===== src/rtl/kara_combine_acc.sv =====
// Karatsuba recombination of 4x4 nibble partial products into 8x8 products,
// accumulated per frame and reported with beat count, overflow and error flags.
module kara_combine_acc #(
  parameter int ACC_W = 24
) (
  input  logic             clk,
  input  logic             rst_n,
  input  logic             in_valid,
  output logic             in_ready,
  input  logic [7:0]       pp_hi,
  input  logic [7:0]       pp_lo,
  input  logic [9:0]       pp_mid,
  input  logic             in_last,
  output logic             out_valid,
  input  logic             out_ready,
  output logic [ACC_W-1:0] out_sum,
  output logic [7:0]       out_count,
  output logic             out_ovf,
  output logic             out_err
);

  // Cross term A1*B0 + A0*B1; modulo-512 arithmetic keeps the low 9 bits exact.
  function automatic logic [8:0] cross_term(input logic [9:0] mid,
                                            input logic [7:0] hi,
                                            input logic [7:0] lo,
                                            input logic       bad);
    logic [8:0] diff;
    diff = mid[8:0] - {1'b0, hi} - {1'b0, lo};
    return bad ? 9'd0 : diff;
  endfunction

  // The 17-bit sum is only ever kept to 16 bits, so form it at 16 directly.
  function automatic logic [15:0] recombine(input logic [7:0] hi,
                                            input logic [8:0] mid,
                                            input logic [7:0] lo);
    return {hi, 8'd0} + {3'd0, mid, 4'd0} + {8'd0, lo};
  endfunction

  function automatic logic [7:0] sat_inc(input logic [7:0] c);
    return (c == 8'hff) ? 8'hff : c + 8'd1;
  endfunction

  logic             pipe_en;
  logic [9:0]       hl_sum;
  logic             mid_bad;

  logic             vld_p1;
  logic             last_p1;
  logic             err_p1;
  logic [7:0]       hi_p1;
  logic [7:0]       lo_p1;
  logic [8:0]       mid_p1;

  logic             vld_p2;
  logic             last_p2;
  logic             err_p2;
  logic [15:0]      prod_p2;

  logic [ACC_W-1:0] acc;
  logic [7:0]       count;
  logic             ovf;
  logic             err;

  logic [ACC_W:0]   acc_sum;
  logic [ACC_W-1:0] acc_nxt;
  logic [7:0]       count_nxt;
  logic             ovf_nxt;
  logic             err_nxt;

  // A pending result that downstream has not taken freezes the whole pipe.
  assign pipe_en  = !(out_valid && !out_ready);
  assign in_ready = pipe_en;

  assign hl_sum  = {2'd0, pp_hi} + {2'd0, pp_lo};
  assign mid_bad = (pp_mid < hl_sum);

  // ---- stage p1: cross-term extraction ----
  always_ff @(posedge clk) begin
    if (pipe_en && in_valid) begin
      hi_p1   <= pp_hi;
      lo_p1   <= pp_lo;
      mid_p1  <= cross_term(pp_mid, pp_hi, pp_lo, mid_bad);
      last_p1 <= in_last;
      err_p1  <= mid_bad;
    end
  end

  // ---- stage p2: product recombination ----
  always_ff @(posedge clk) begin
    if (pipe_en && vld_p1) begin
      prod_p2 <= recombine(hi_p1, mid_p1, lo_p1);
      last_p2 <= last_p1;
      err_p2  <= err_p1;
    end
  end

  always_comb begin
    acc_sum   = {1'b0, acc} + {{(ACC_W-15){1'b0}}, prod_p2};
    acc_nxt   = acc_sum[ACC_W-1:0];
    count_nxt = sat_inc(count);
    ovf_nxt   = ovf | acc_sum[ACC_W];
    err_nxt   = err | err_p2;
  end

  // ---- stage p3: frame accumulation and result register ----
  always_ff @(posedge clk or negedge rst_n) begin
    if (!rst_n) begin
      vld_p1    <= 1'b0;
      vld_p2    <= 1'b0;
      acc       <= '0;
      count     <= 8'd0;
      ovf       <= 1'b0;
      err       <= 1'b0;
      out_valid <= 1'b0;
      out_sum   <= '0;
      out_count <= 8'd0;
      out_ovf   <= 1'b0;
      out_err   <= 1'b0;
    end else if (pipe_en) begin
      vld_p1    <= in_valid;
      vld_p2    <= vld_p1;
      out_valid <= vld_p2 && last_p2;
      if (vld_p2) begin
        if (last_p2) begin
          out_sum   <= acc_nxt;
          out_count <= count_nxt;
          out_ovf   <= ovf_nxt;
          out_err   <= err_nxt;
          acc       <= '0;
          count     <= 8'd0;
          ovf       <= 1'b0;
          err       <= 1'b0;
        end else begin
          acc       <= acc_nxt;
          count     <= count_nxt;
          ovf       <= ovf_nxt;
          err       <= err_nxt;
        end
      end
    end
  end

endmodule


===== config.mk =====
export PLATFORM = asap7
export DESIGN_NAME = kara_combine_acc
export DESIGN_NICKNAME = d
export VERILOG_FILES = /design/src/rtl/kara_combine_acc.sv
export SDC_FILE = /design/constraint.sdc
export NUM_CORES = 1
export LEC_CHECK = 0
export BUFFER_PORTS_ARGS = -buffer_cell BUFx4_ASAP7_75t_R
export CORE_MARGIN = 3
export CORE_UTILIZATION = 55
export CORNER = BC
export DETAILED_ROUTE_END_ITERATION = 7
export GPL_TIMING_DRIVEN = 0
export PLACE_DENSITY = 0.79
export SLEW_MARGIN = 10
export SYNTH_ARGS = -nofsm -noshare
export SYNTH_HDL_FRONTEND = slang
export SYNTH_SLANG_ARGS = --single-unit

===== constraint.sdc =====
# times in ps, capacitances in fF
create_clock -name clk -period 310 [get_ports clk]
set_input_delay 31 -clock clk [delete_from_list [all_inputs] [get_ports clk]]
set_output_delay 31 -clock clk [all_outputs]
set_load 5 [all_outputs]

=== Word level (Yosys, flattened, before mapping) ===
Index checks and enable logic that the tools add are counted.

* Flip-flop bits (word level): 116
* Input bits: 31
* Output and inout port bits: 36

* $add $sub $neg: 7
* Magnitude comparators: 1
* Eq/ne operators: 1
* Muxes and demuxes: 5
* Bitwise gates (word level): 3
* Reductions and logical operators: 8

{| class="wikitable"
|+ Operators with widths
! cell !! number
|-
| $add 24x16->25 || 1
|-
| $mux 24 || 1
|-
| $sub 9x8->9 || 2
|-
| $add 16x13->16 || 1
|-
| $add 16x8->16 || 1
|-
| $mux 8 || 2
|-
| $lt 10x9->1 || 1
|-
| $add 8x8->9 || 1
|-
| $add 8x1->8 const B || 1
|-
| $eq 8x8->1 const B || 1
|-
| $logic_and 1x1->1 || 4
|-
| $reduce_and 3->1 || 1
|-
| $logic_not 1->1 || 2
|-
| $mux 1 || 2
|-
| $or 1x1->1 || 2
|-
| $reduce_and 2->1 || 1
|-
| $not 1->1 || 1
|}

=== Longest topological paths before layout ===
Gate-level depths: netlist of the first run.

* Depth in word-level cells: 4
* Gate-level depth with buffers: 14

=== Least setup slack after synthesis of the first run ===
Ideal clock, no wire load.

* Path kind: flip-flop to flip-flop
* From: register lo_p1[4]
* To: register prod_p2[15]
* Setup time: 15.2 ps
* Data arrival time: 315.9 ps
* Required time: 294.8 ps
* Path slack: -21.1 ps
* Cell stages (with the launch flop): 15
* Buffers on the path: 0
* Period minus slack after synthesis: 331.1 ps
* Path through: DFFHQNx1 NOR2x1 FAx1 MAJx2 MAJx2 MAJx2 MAJx2 MAJx2 MAJx2 INVx1 FAx1 OR3x1 XOR2x2 AND2x2 AO21x1

* Word-level cells in the longest chain between the ends: 1

{| class="wikitable"
|+ Ends and longest elaborated chain
! what !! line !! text
|-
| start: declaration || 51 || <nowiki>logic [7:0] lo_p1;</nowiki>
|-
| start signal: assignment || 81 || <nowiki>lo_p1 <= pp_lo;</nowiki>
|-
| $add 16x8->16 || 36 || <nowiki>return {hi, 8'd0} + {3'd0, mid, 4'd0} + {8'd0, lo};</nowiki>
|-
| end signal: assignment || 91 || <nowiki>prod_p2 <= recombine(hi_p1, mid_p1, lo_p1);</nowiki>
|-
| end: declaration || 57 || <nowiki>logic [15:0] prod_p2;</nowiki>
|}

Every way passes these cells.
A chain may end at the register's enable or synchronous reset.

=== Worst setup path in the final report of the first run ===
* From: register mid_p1[0]
* To: register prod_p2[15]

* Word-level cells in the longest chain between the ends: 2

{| class="wikitable"
|+ Ends and longest elaborated chain
! what !! line !! text
|-
| start: declaration || 52 || <nowiki>logic [8:0] mid_p1;</nowiki>
|-
| start signal: assignment || 82 || <nowiki>mid_p1 <= cross_term(pp_mid, pp_hi, pp_lo, mid_bad);</nowiki>
|-
| $add 16x13->16 || 36 ||
|-
| $add 16x8->16 || 36 ||
|}

Every way passes these cells.

==> impl_summary.txt, run 1 <==
----------------------------------------------------
[Detailed routing]
  DRC violations left ... 0
  Via count of the routed design ... 7416
  Detail-routed net length per standard cell ... 1.981 um
  WL M2 ... 774 um
  M4 WL post-DR ... 216 um
  First-pass DRT Iterations ... 4
  Detailed-route vias per instance ... 6.841
  DR WL M3 ... 1.117 mm
  Number of nets with antenna violations after routing ... 0
  First-iteration detailed-routing DRC count ... 120
  Wirelength, routed ... 2.147 mm

[Synthesis]
  Leading area contributor after synthesis ... DFFASRHQNx1
  Share of the synthesized area in the top cell type ... 24.81%
  Netlist area before placement ... 108.5 sq um
  Seq cells post-synth ... 116
  Sequential cell area fraction in the yosys report ... 36.91%
  Count of synthesis-stage warnings from yosys ... 1
  Unique cell type count in the Yosys netlist ... 43
  Post-Synthesis Cells ... 784
  Primary FF master, synth ... DFFASRHQNx1
  Cell types occupying the most area after synthesis ... DFFASRHQNx1, DFFHQNx1, XOR2x2, OA21x2, INVx1
  Async S/R FF share, synth ... 61.21%
  Average size of a mapped cell ... 0.1384 sq um

[Timing]
  Count of pins over their slew limit ... 0
  Minimum period implied by the final worst setup slack ... 314.7 ps
  Max_slew headroom ... 44.36%
  Worst-case setup margin in the final layout ... -4.727 ps
  Setup Viol. Count Final ... 1
  Hold slack ... 1.851 ps
  Ratio of final minimum period to clock period ... 101.5%
  Total count of hold-check failures in the final report ... 0
  Highest Clock Rate ... 3177 MHz
  Worst-Margin Slew ... 178.1 ps
  Clock skew after layout ... 7.733 ps
  RSZ-0062 raised after global routing ... yes

[Layout]
  Proportion of layout cells with a drive suffix above 1 ... 39.51%
  Number of standard cells in the layout, taps in and fillers out ... 1084
  Nets ... 1016
  Antenna cell count ... 0
  Layout-stage area growth over the synthesis result ... 19.10%

[Worst hold path]
  Class of the tightest hold or removal check ... input pin to flip-flop

[Placed design]
  Number of I/O port buffers ... 62
  Cell count after placement ... 1018
  DPL Wire Length ... 1.677 mm
  Weighted congestion at the end of routability-driven global placement ... 0.5463

[Clocking]
  Source-to-sink clock delay at the later pin of the worst-skew pair ... 65 ps
  Number of buffers between clock root and the deepest sink ... 2
  Clock edge transition at the registers on the reported setup and hold paths ... 10 ps
  Total clock sinks ... 116
  TritonCTS clock tree ... done
  Total CTS buffers ... 17
  Root cell of the clock tree ... BUFx4
  Deepest level of the CTS H-tree ... 4

[Critical path]
  CP Data Arrival Time ... 368 ps
  Critical path startpoint ... mid_p1[0]
  Critical Path Source Type ... flip-flop
  CP endpoint kind ... flip-flop
  Max Fanout on Critical Path ... 2
  CP Class ... flip-flop to flip-flop
  R2R cell count ... 14
  Endpoint of the most critical register-to-register path ... prod_p2[15]
  R2R Setup Slk ... -5 ps
  Startpoint of the lowest-slack register-to-register path ... mid_p1[0]
  Endpoint of the most critical setup path ... prod_p2[15]
  Data required, critical path ... 363 ps

[Power and ir drop]
  Worst VDD drop ... 0.007691 V
  P per Cell Area ... 31760 nW/um^2
  Static Leak ... 75.72 nW

[Run status]
  Outcome ... finished with violations
  Violated checks ... negative setup slack

[Run]
  Max cap viols ... 0

[Die]
  Starting density of the core ... 56.33%
  Core area ... 192.6 sq um
  Horizontal extent of the die ... 20.04 um
  Number of ports placed on the die boundary ... 67
  Die area ... 401.7 sq um
  Chip Height ... 20.04 um
  Number of placement rows ... 51

[Global routing]
  Via count of the first global-routing pass ... 6758
  Residual overflow from global routing ... 0
  GRT Total Usage ... 6.420%
  Maximum number of pins on one net before global-route repair ... 72
  Global-route wire length before repair ... 3.406 mm

----------------------------------------------------
[cell usage in the layout, fill, tap and decap left out, types with 4 or more instances in the layout]
master,instances
AND3x1,28
BUFx4,63
XNOR2x2,25
OR4x1,9
AOI22x1,4
BUFx2,55
TIEHIx1,71
NOR2x1,38
OAI21x1,13
FAx1,16
XNOR2x1,5
AOI21x1,13
XOR2x2,36
OA211x2,17
OAI22x1,11
AO32x1,11
BUFx12,5
BUFx8,4
OA21x2,52
AO221x1,9
DFFASRHQNx1,71
MAJx2,27
BUFx10,16
OR3x1,22
AO21x1,47
NAND2x1,48
OR2x2,16
AND2x2,26
OA31x2,8
INVx1,113
BUFx3,15
AND4x1,5
AO22x1,6
DFFHQNx1,45
[flip-flops by register name, indices dropped and copies added, names as in the netlist, 8 cells and up]
register / count
acc: 24
out_sum: 24
prod_p2: 16
mid_p1: 9
count: 8
hi_p1: 8
lo_p1: 8
out_count: 8
[Yosys cell counts (all sizes together) (9+ instances only)]
master,number
BUF,38
AO221,9
OA21,52
FA,16
OR2,17
DFFHQN,45
NAND2,48
INV,114
AND2,26
OAI22,11
MAJ,27
OR4,9
AOI21,13
AND3,28
OA211,17
OR3,22
AO32,11
AO21,48
XOR2,36
OAI21,13
XNOR2,30
DFFASRHQN,71
NOR2,38
[power by group]
group	internal, W	total [W]	switching, W
logic	0.00118	0.00229	0.00112
registers	0.000883	0.00109	0.000205
clock network	0.000486	0.000722	0.000236
[per-stage QoR]
step                TNS, ps  util [%]  worst slack, ps  cell area (sq um)  total power (W)
floorplan            -21.13         -           -21.13              111.5         0.002986
global placement     -30.47     62.75           -28.80              120.8         0.003338
detailed placement   -33.88     62.75           -30.74              120.8         0.003359
CTS                  -5.273     66.63           -5.273              128.3         0.004097
global route         -13.99     67.08           -11.18              129.2         0.004238
finish               -4.727     67.08           -4.727              129.2         0.004104
[metal layers]
layer  global-route usage, %  share of wire [%]
M3                     13.73                 52
M5                     1.543                1.8
M7                         0                  0
M2                     13.41                 36
M4                     2.309                 10
M6                         0                  0
[area by class of cell]
type,count,area (sq um)
flip-flops and latches,116,40.04
well taps,102,2.974
tie cells,71,3.106
fillers,1016,63.39
multi-input cells,515,60.30
repair buffers,96,8.952
plain buffers,38,3.106
clock buffers,28,5.380
inverters,114,5.001
clock inverters,4,0.3353
[how the worst min path moves through the flow]
stage,from,endpoint,slack [ps],depth (start not counted)
2_1_floorplan,rst_n,acc[0],14,0
3_3_place_gp,err_p1,err_p1,35,1
3_5_place_dp,err_p1,err_p1,36,1
4_1_cts,in_valid,hi_p1[0],0.4,3
5_1_grt,pp_lo[1],lo_p1[1],0.3,3
6_report,pp_lo[0],lo_p1[0],2,3
[cells by family after synthesis]
| logic type | Yosys count | share of synthesized area, % |
|---|---|---|
| XOR/XNOR | 66 | 9.825 |
| adder cells (fa/ha/maj) | 43 | 6.277 |
| buffers and inverters | 152 | 7.460 |
| AO/OA/AOI/OAI | 207 | 22.94 |
| flip-flops | 116 | 36.91 |
| AND/OR/NAND/NOR | 199 | 16.55 |
| other | 1 | 0.04032 |
[critical path, stage by stage (launching register included)]
cell and delay [ps]:
DFFHQNx1 40, NOR2x1 14, FAx1 21, MAJx2 25, MAJx2 21, MAJx2 20
MAJx2 21, MAJx2 21, MAJx2 20, INVx2 6, FAx1 16, OR3x1 27
XOR2x2 25, AND2x2 14, AO21x1 11
[what timing repair did]
item / 4_1_cts / 5_1_grt
endpoints found under the hold margin: 53 / 13
endpoints found under the setup margin: 2 / 11
pin swaps: 7 / 7
resized for setup: 1 / 0
setup buffers: 5 / 5
hold buffers: 18 / 6
gates cloned: 0 / 0
Power figures use the tool's default switching activity.
==> run 2, diff against run 1 <==
--- a/config.mk
+++ b/config.mk
@@ -6,6 +6,7 @@
 export NUM_CORES = 1
 export LEC_CHECK = 0
 export BUFFER_PORTS_ARGS = -buffer_cell BUFx4_ASAP7_75t_R
+export CORE_ASPECT_RATIO = 1.1
 export CORE_MARGIN = 3
 export CORE_UTILIZATION = 55
 export CORNER = BC
==> run 2 against run 1 <==
Net effect:
- the run ends with negative hold slack, negative setup slack unresolved
- clock skew down 0.10 ps
- setup slack better by 1.4 ps
- global-route usage about the same
- register-to-register slack about the same
- total power down 1.9%
- critical path depth unchanged
- worst hold slack worse by 3.1 ps
- non-clock buffer count down 4
==> impl_summary.txt, run 2 (synthesized netlist as in run 1, its figures left out) <==
----------------------------------------------------
[Run status]
  Outcome ... finished with violations (unchanged)
  Violated checks ... negative hold slack, negative setup slack (was negative setup slack)

[Detailed routing]
  DRC violations left ... 0 (unchanged)
  M4 WL post-DR ... 207 um (was 216 um)
  Number of nets with antenna violations after routing ... 0 (unchanged)
  DR WL M3 ... 1.149 mm (was 1.117 mm)
  Via count of the routed design ... 7414 (was 7416)
  WL M2 ... 750 um (was 774 um)
  First-pass DRT Iterations ... 4 (unchanged)
  First-iteration detailed-routing DRC count ... 162 (was 120)
  Uppermost layer routed ... M5 (unchanged)
  Detailed-route vias per instance ... 6.839 (was 6.841)
  Detail-routed net length per standard cell ... 1.986 um (was 1.981 um)
  Wirelength, routed ... 2.153 mm (was 2.147 mm)

[Power and ir drop]
  Relative contribution of sequential cells to total power ... 27.0% (was 26.5%)
  P per Cell Area ... 31340 nW/um^2 (was 31760 nW/um^2)
  Net Sw Frac ... 38.31% (was 37.96%)
  Static Leak ... 74.81 nW (was 75.72 nW)
  Internal power ... 0.002482 W (was 0.002546 W)
  Worst VDD drop ... 0.008411 V (was 0.007691 V)
  Combinational share of power ... 56.8% (was 55.9%)
  Pwr Total ... 0.004024 W (was 0.004104 W)
  Clock network fraction of total power ... 16.2% (was 17.6%)
  Net switching power ... 0.001541 W (was 0.001558 W)

[Die]
  Number of ports placed on the die boundary ... 67 (unchanged)
  Number of placement rows ... 53 (was 51)
  Chip Height ... 20.73 um (was 20.04 um)
  Die area ... 401.9 sq um (was 401.7 sq um)
  Horizontal extent of the die ... 19.39 um (was 20.04 um)
  Core area ... 190.9 sq um (was 192.6 sq um)
  Starting density of the core ... 56.83% (was 56.33%)

[Global routing]
  Via count of the first global-routing pass ... 6850 (was 6758)
  Global-route wire length before repair ... 3.391 mm (was 3.406 mm)
  Maximum number of pins on one net before global-route repair ... 72 (unchanged)
  GRT Total Usage ... 6.426% (was 6.420%)
  Residual overflow from global routing ... 0 (unchanged)

[Critical path]
  CP Data Arrival Time ... 365 ps (was 368 ps)
  Critical Path Source Type ... flip-flop (unchanged)
  R2R Setup Slk ... -3 ps (was -5 ps)
  Max Fanout on Critical Path ... 2 (unchanged)
  CP endpoint kind ... flip-flop (unchanged)
  Data required, critical path ... 362 ps (was 363 ps)
  CP Class ... flip-flop to flip-flop (unchanged)

[Layout]
  Leading registers by flop count ... acc (24), out_sum (24), prod_p2 (16) (unchanged)
  Post-Layout Inst Area ... 128.4 sq um (was 129.2 sq um)
  Proportion of layout cells with a drive suffix above 1 ... 39.26% (was 39.51%)
  Most common cell after layout, fill and taps aside ... INVx1 (unchanged)
  Layout-stage area growth over the synthesis result ... 18.36% (was 19.10%)
  Number of standard cells in the layout, taps in and fillers out ... 1084 (unchanged)
  Top library cells by usage in the layout, fill and taps aside ... INVx1, DFFASRHQNx1, TIEHIx1 (unchanged)
  Nets ... 1012 (was 1016)
  Antenna cell count ... 0 (unchanged)

[Clocking]
  TritonCTS clock tree ... done (unchanged)
  Total clock sinks ... 116 (unchanged)
  Deepest level of the CTS H-tree ... 4 (unchanged)
  Number of buffers between clock root and the deepest sink ... 2 (unchanged)
  Source-to-sink clock delay at the later pin of the worst-skew pair ... 65 ps (about the same)
  Total CTS buffers ... 17 (unchanged)
  Root cell of the clock tree ... BUFx4 (unchanged)
  Clock edge transition at the registers on the reported setup and hold paths ... 11 ps (was 10 ps)

[Placed design]
  Cell count after placement ... 1022 (was 1018)
  Place WS ... -31.65 ps (was -30.74 ps)
  Weighted congestion at the end of routability-driven global placement ... 0.5489 (was 0.5463)
  Placement Cell Area ... 121.0 sq um (was 120.8 sq um)
  DPL Wire Length ... 1.678 mm (was 1.677 mm)
  Number of I/O port buffers ... 62 (unchanged)

[Timing]
  Hold slack ... -1.288 ps (was 1.851 ps)
  Max_slew headroom ... 55.02% (was 44.36%)
  Count of pins over their slew limit ... 0 (unchanged)
  Minimum period implied by the final worst setup slack ... 313.3 ps (was 314.7 ps)
  Worst-case setup margin in the final layout ... -3.339 ps (was -4.727 ps)
  Highest Clock Rate ... 3191 MHz (was 3177 MHz)
  RSZ-0062 raised after global routing ... yes (unchanged)
  Setup Viol. Count Final ... 1 (unchanged)
  Worst-Margin Slew ... 143.9 ps (was 178.1 ps)
  Total count of hold-check failures in the final report ... 1 (was 0)
  Ratio of final minimum period to clock period ... 101.1% (was 101.5%)
  Clock skew after layout ... 7.629 ps (was 7.733 ps)

[Run]
  Max cap viols ... 0 (unchanged)

[Worst hold path]
  Class of the tightest hold or removal check ... input pin to asynchronous set/reset pin (was input pin to flip-flop)

----------------------------------------------------
==> run 2: changes by cell type in the layout (fill, tap and decap cells not counted) <==
| cell | before | now |
|---|---|---|
| BUFx4f | 1 | 4 |
| BUFx3 | 15 | 14 |
| BUFx12 | 5 | 3 |
| BUFx2 | 55 | 56 |
| INVx4 | 1 | 0 |
| BUFx4 | 63 | 64 |
| INVx5 | 1 | 0 |
| BUFx8 | 4 | 0 |
==> run 2: path summary, 6_finish.rpt <==
kind | start | endpoint | cells after the start
worst max-delay path | mid_p1[0] | prod_p2[15] | 14
worst min-delay path | rst_n | out_count[7] | 2
worst max register to register | mid_p1[0] | prod_p2[15] | 14
worst min register to register | err_p1 | err_p1 | 1
max in group asynchronous | rst_n | out_sum[14] | 2
min in group clk | pp_hi[1] | hi_p1[1] | 3
==> run 2: layout make-up <==
cell class	count	area, sq um
clock buffer	30	4.957
fill	941	62.48
multi-input combinational	515	60.30
timing repair buffer	92	8.646
tie	71	3.106
inverter	114	5.001
sequential	116	40.04
buffer	38	3.106
tap	106	3.091
clock inverter	2	0.1458
==> run 2: power by group through the flow <==
stage,Clock [W],Sequential (W),Combinational [W]
after floorplan,0,0.00108,0.00191
final,0.000653,0.00109,0.00228
after global routing,0.000675,0.00110,0.00238
after detailed placement,0,0.00110,0.00225
after global placement,0,0.00110,0.00224
after CTS,0.000655,0.00109,0.00228
==> run 2: worst max-delay path: stages, from the launching register on <==
cell and delay, ps:
DFFHQNx1 40, NOR2x1 14, FAx1 21, MAJx2 25, MAJx2 21, MAJx2 20
MAJx2 21, MAJx2 21, MAJx2 20, INVx2 6, FAx1 16, OR3x1 27
XOR2x2 25, AND2x2 14, AO21x1 11
==> run 2: timing repair <==
action                                  4_1_cts  5_1_grt
endpoints found under the setup margin        5        5
gates resized for setup                       1        0
hold buffers                                 20        1
pin swaps                                     7        6
hold endpoints to repair                     57        1
setup buffers                                 6        3
==> run 2: through the flow <==
| stage | utilization [%] | hold slack (ps) | TNS, ps |
|---|---|---|---|
| after floorplan | - | 14.10 | -21.13 |
| after global placement | 63.37 | 35.29 | -31.19 |
| after detailed placement | 63.37 | 35.65 | -37.81 |
| after CTS | 67.09 | 0.1420 | -7.091 |
| after global routing | 67.27 | 0.9427 | -12.70 |
| final | 67.27 | -1.288 | -3.339 |
==> run 2: per-layer routing <==
layer,up-vias,global-route usage [%]
M7,-,0
M6,0,0
M5,0,1.639
M4,41,2.527
M3,351,14.19
M2,4130,12.61
M1,2892,-
==> run 3, diff against run 2 <==
--- a/config.mk
+++ b/config.mk
@@ -7,7 +7,7 @@
 export LEC_CHECK = 0
 export BUFFER_PORTS_ARGS = -buffer_cell BUFx4_ASAP7_75t_R
 export CORE_ASPECT_RATIO = 1.1
-export CORE_MARGIN = 3
+export CORE_MARGIN = 1
 export CORE_UTILIZATION = 55
 export CORNER = BC
 export DETAILED_ROUTE_END_ITERATION = 7
==> constraint.sdc (replaced) <==
# times in ps, capacitances in fF
create_clock -name clk -period 260 [get_ports clk]
set_input_delay 26 -clock clk [delete_from_list [all_inputs] [get_ports clk]]
set_output_delay 26 -clock clk [all_outputs]
set_load 5 [all_outputs]
==> run 3 against run 2 <==
Net effect:
- the run still ends with negative hold slack, negative setup slack unresolved
- clock skew shrank 0.84 ps
- first-iteration DRC count rose by 19%
- via count rose by 4.3%
==> impl_summary.txt, run 3 (synthesized netlist as in run 1, its figures left out) <==
----------------------------------------------------
[Run status]
  Outcome ... finished with violations (unchanged)
  Violated checks ... negative hold slack, negative setup slack (unchanged)

[Placed design]
  Weighted congestion at the end of routability-driven global placement ... 0.5765 (was 0.5489)
  DPL Wire Length ... 1.566 mm (was 1.678 mm)
  Number of I/O port buffers ... 62 (unchanged)
  Cell count after placement ... 1024 (was 1022)
  Placement Cell Area ... 121.4 sq um (was 121.0 sq um)

[Layout]
  Antenna cell count ... 0 (unchanged)
  Count of filler cells inserted in the layout ... 992 (was 941)
  Top library cells by usage in the layout, fill and taps aside ... INVx1, DFFASRHQNx1, TIEHIx1 (unchanged)
  Number of standard cells in the layout, taps in and fillers out ... 1122 (was 1084)
  Nets ... 1048 (was 1012)
  Leading registers by flop count ... acc (24), out_sum (24), prod_p2 (16) (unchanged)
  Most common cell after layout, fill and taps aside ... INVx1 (unchanged)
  Register area ... 40.07 sq um (was 40.04 sq um)
  Area used by multi-input combinational logic ... 60.38 sq um (was 60.30 sq um)
  Layout-stage area growth over the synthesis result ... 21.44% (was 18.36%)
  Post-Layout Inst Area ... 131.7 sq um (was 128.4 sq um)
  Proportion of layout cells with a drive suffix above 1 ... 42.21% (was 39.26%)
  Fraction of the core area covered by cells at the end of the flow ... 67.74% (was 67.27%)

[Critical path]
  Startpoint of the lowest-slack register-to-register path ... mid_p1[0] (unchanged)
  Endpoint of the most critical register-to-register path ... prod_p2[15] (unchanged)
  Critical Path Source Type ... flip-flop (unchanged)
  CP Class ... flip-flop to flip-flop (unchanged)
  Max Fanout on Critical Path ... 2 (unchanged)
  R2R cell count ... 14 (unchanged)
  CP endpoint kind ... flip-flop (unchanged)
  Data required, critical path ... 312 ps (was 362 ps)
  CP Data Arrival Time ... 368 ps (was 365 ps)
  R2R Setup Slk ... -56 ps (was -3 ps)

[Timing]
  Setup Viol. Count Final ... 22 (was 1)
  Max_slew headroom ... 53.17% (was 55.02%)
  Minimum period implied by the final worst setup slack ... 316.1 ps (was 313.3 ps)
  Ratio of final minimum period to clock period ... 121.6% (was 101.1%)
  RSZ-0062 raised after global routing ... yes (unchanged)
  Count of pins over their slew limit ... 0 (unchanged)
  Total count of hold-check failures in the final report ... 3 (was 1)
  Clock skew after layout ... 6.790 ps (was 7.629 ps)
  Hold slack ... -4.530 ps (was -1.288 ps)
  Highest Clock Rate ... 3164 MHz (was 3191 MHz)
  Worst-Margin Slew ... 149.8 ps (was 143.9 ps)
  Worst-case setup margin in the final layout ... -56.07 ps (was -3.339 ps)

[Detailed routing]
  Number of nets with antenna violations after routing ... 0 (unchanged)
  Via count of the routed design ... 7732 (was 7414)
  First-iteration detailed-routing DRC count ... 193 (was 162)
  Wirelength, routed ... 2.130 mm (was 2.153 mm)
  Detail-routed net length per standard cell ... 1.898 um (was 1.986 um)
  Detailed-route vias per instance ... 6.891 (was 6.839)
  DRC violations left ... 0 (unchanged)
  First-pass DRT Iterations ... 4 (unchanged)

[Die]
  Number of ports placed on the die boundary ... 67 (unchanged)
  Starting density of the core ... 55.78% (was 56.83%)
  Number of placement rows ... 54 (was 53)
  Chip Height ... 16.73 um (was 20.73 um)
  Core area ... 194.5 sq um (was 190.9 sq um)
  Horizontal extent of the die ... 15.39 um (was 19.39 um)
  Die area ... 257.5 sq um (was 401.9 sq um)

[Clocking]
  TritonCTS clock tree ... done (unchanged)
  Total CTS buffers ... 17 (unchanged)
  Clock edge transition at the registers on the reported setup and hold paths ... 10 ps (was 11 ps)
  Total clock sinks ... 116 (unchanged)
  Number of buffers between clock root and the deepest sink ... 2 (unchanged)
  Source-to-sink clock delay at the later pin of the worst-skew pair ... 64 ps (was 65 ps)
  Deepest level of the CTS H-tree ... 4 (unchanged)
  Root cell of the clock tree ... BUFx4 (unchanged)

[Power and ir drop]
  P per Cell Area ... 37220 nW/um^2 (was 31340 nW/um^2)
  Static Leak ... 77.86 nW (was 74.81 nW)
  Worst VDD drop ... 0.01015 V (was 0.008411 V)

[Global routing]
  Maximum number of pins on one net before global-route repair ... 72 (unchanged)
  GRT Total Usage ... 10.13% (was 6.426%)
  Global-route wire length before repair ... 3.423 mm (was 3.391 mm)
  Residual overflow from global routing ... 0 (unchanged)
  Via count of the first global-routing pass ... 7210 (was 6850)

[Worst hold path]
  Class of the tightest hold or removal check ... input pin to asynchronous set/reset pin (unchanged)

[Run]
  Max cap viols ... 0 (unchanged)

----------------------------------------------------
## run 3: what timing repair did
item / 4_1_cts / 5_1_grt
endpoints found under the setup margin: 29 / 30
gates resized for setup: 2 / 4
hold buffers: 35 / 1
setup buffers: 19 / 12
pin swaps: 19 / 8
hold endpoints to repair: 73 / 1
## run 3: report_power, final
| group | leakage (nW) | total (W) | internal [W] | switching (W) |
|---|---|---|---|---|
| clock | 4.40 | 0.000758 | 0.000480 | 0.000278 |
| combinational | 58.5 | 0.00285 | 0.00148 | 0.00137 |
| sequential | 14.9 | 0.00129 | 0.00106 | 0.000238 |
## run 3: critical path, cell delays in order (launching register included)
cell      delay [ps]
DFFHQNx1          40
NOR2x1            13
FAx1              20
MAJx2             25
MAJx2             22
MAJx2             21
MAJx2             21
MAJx2             21
MAJx2             20
INVx2              6
FAx1              17
OR3x1             28
XOR2x2            25
AND2x2            14
AO21x1            11
## run 3: area by class of cell
| type | instances | area share [%] |
|---|---|---|
| Multi-Input combinational cell | 515 | 45.83 |
| Tap cell | 108 | 2.391 |
| Timing Repair Buffer | 129 | 8.899 |
| Clock buffer | 27 | 3.486 |
| Buffer | 37 | 2.490 |
| Tie cell | 71 | 2.358 |
| Clock inverter | 5 | 0.2546 |
| Inverter | 114 | 3.874 |
| Sequential cell | 116 | 30.42 |
## run 3: worst max path at each step
stage                    from           to  slack (ps)
floorplan            lo_p1[4]  prod_p2[15]         -69
global placement     lo_p1[4]  prod_p2[15]         -78
detailed placement   lo_p1[4]  prod_p2[15]         -80
CTS                 mid_p1[0]  prod_p2[15]         -56
global route        mid_p1[0]  prod_p2[15]         -64
finish              mid_p1[0]  prod_p2[15]         -56
## run 3: metrics by stage
| stage | hold WS, ps | TNS [ps] | total power (W) | setup WS (ps) |
|---|---|---|---|---|
| finish | -4.530 | -377.0 | 0.004903 | -56.07 |
| global route | 2.675 | -541.1 | 0.005046 | -64.01 |
| CTS | 0.3580 | -361.7 | 0.004862 | -55.72 |
| detailed placement | 35.30 | -1245 | 0.004000 | -79.89 |
| global placement | 35.23 | -1204 | 0.003975 | -77.96 |
| floorplan | 9.097 | -510.2 | 0.003564 | -68.63 |
## run 3: per-layer routing
layer  wire length, um  vias up  GRT usage, %
M7                   0        -             0
M6                   0        0             0
M5                  41        0         2.408
M4                 158       51         2.099
M3                1188      382         23.32
M2                 742     4334         21.00
M1                   -     2965             -
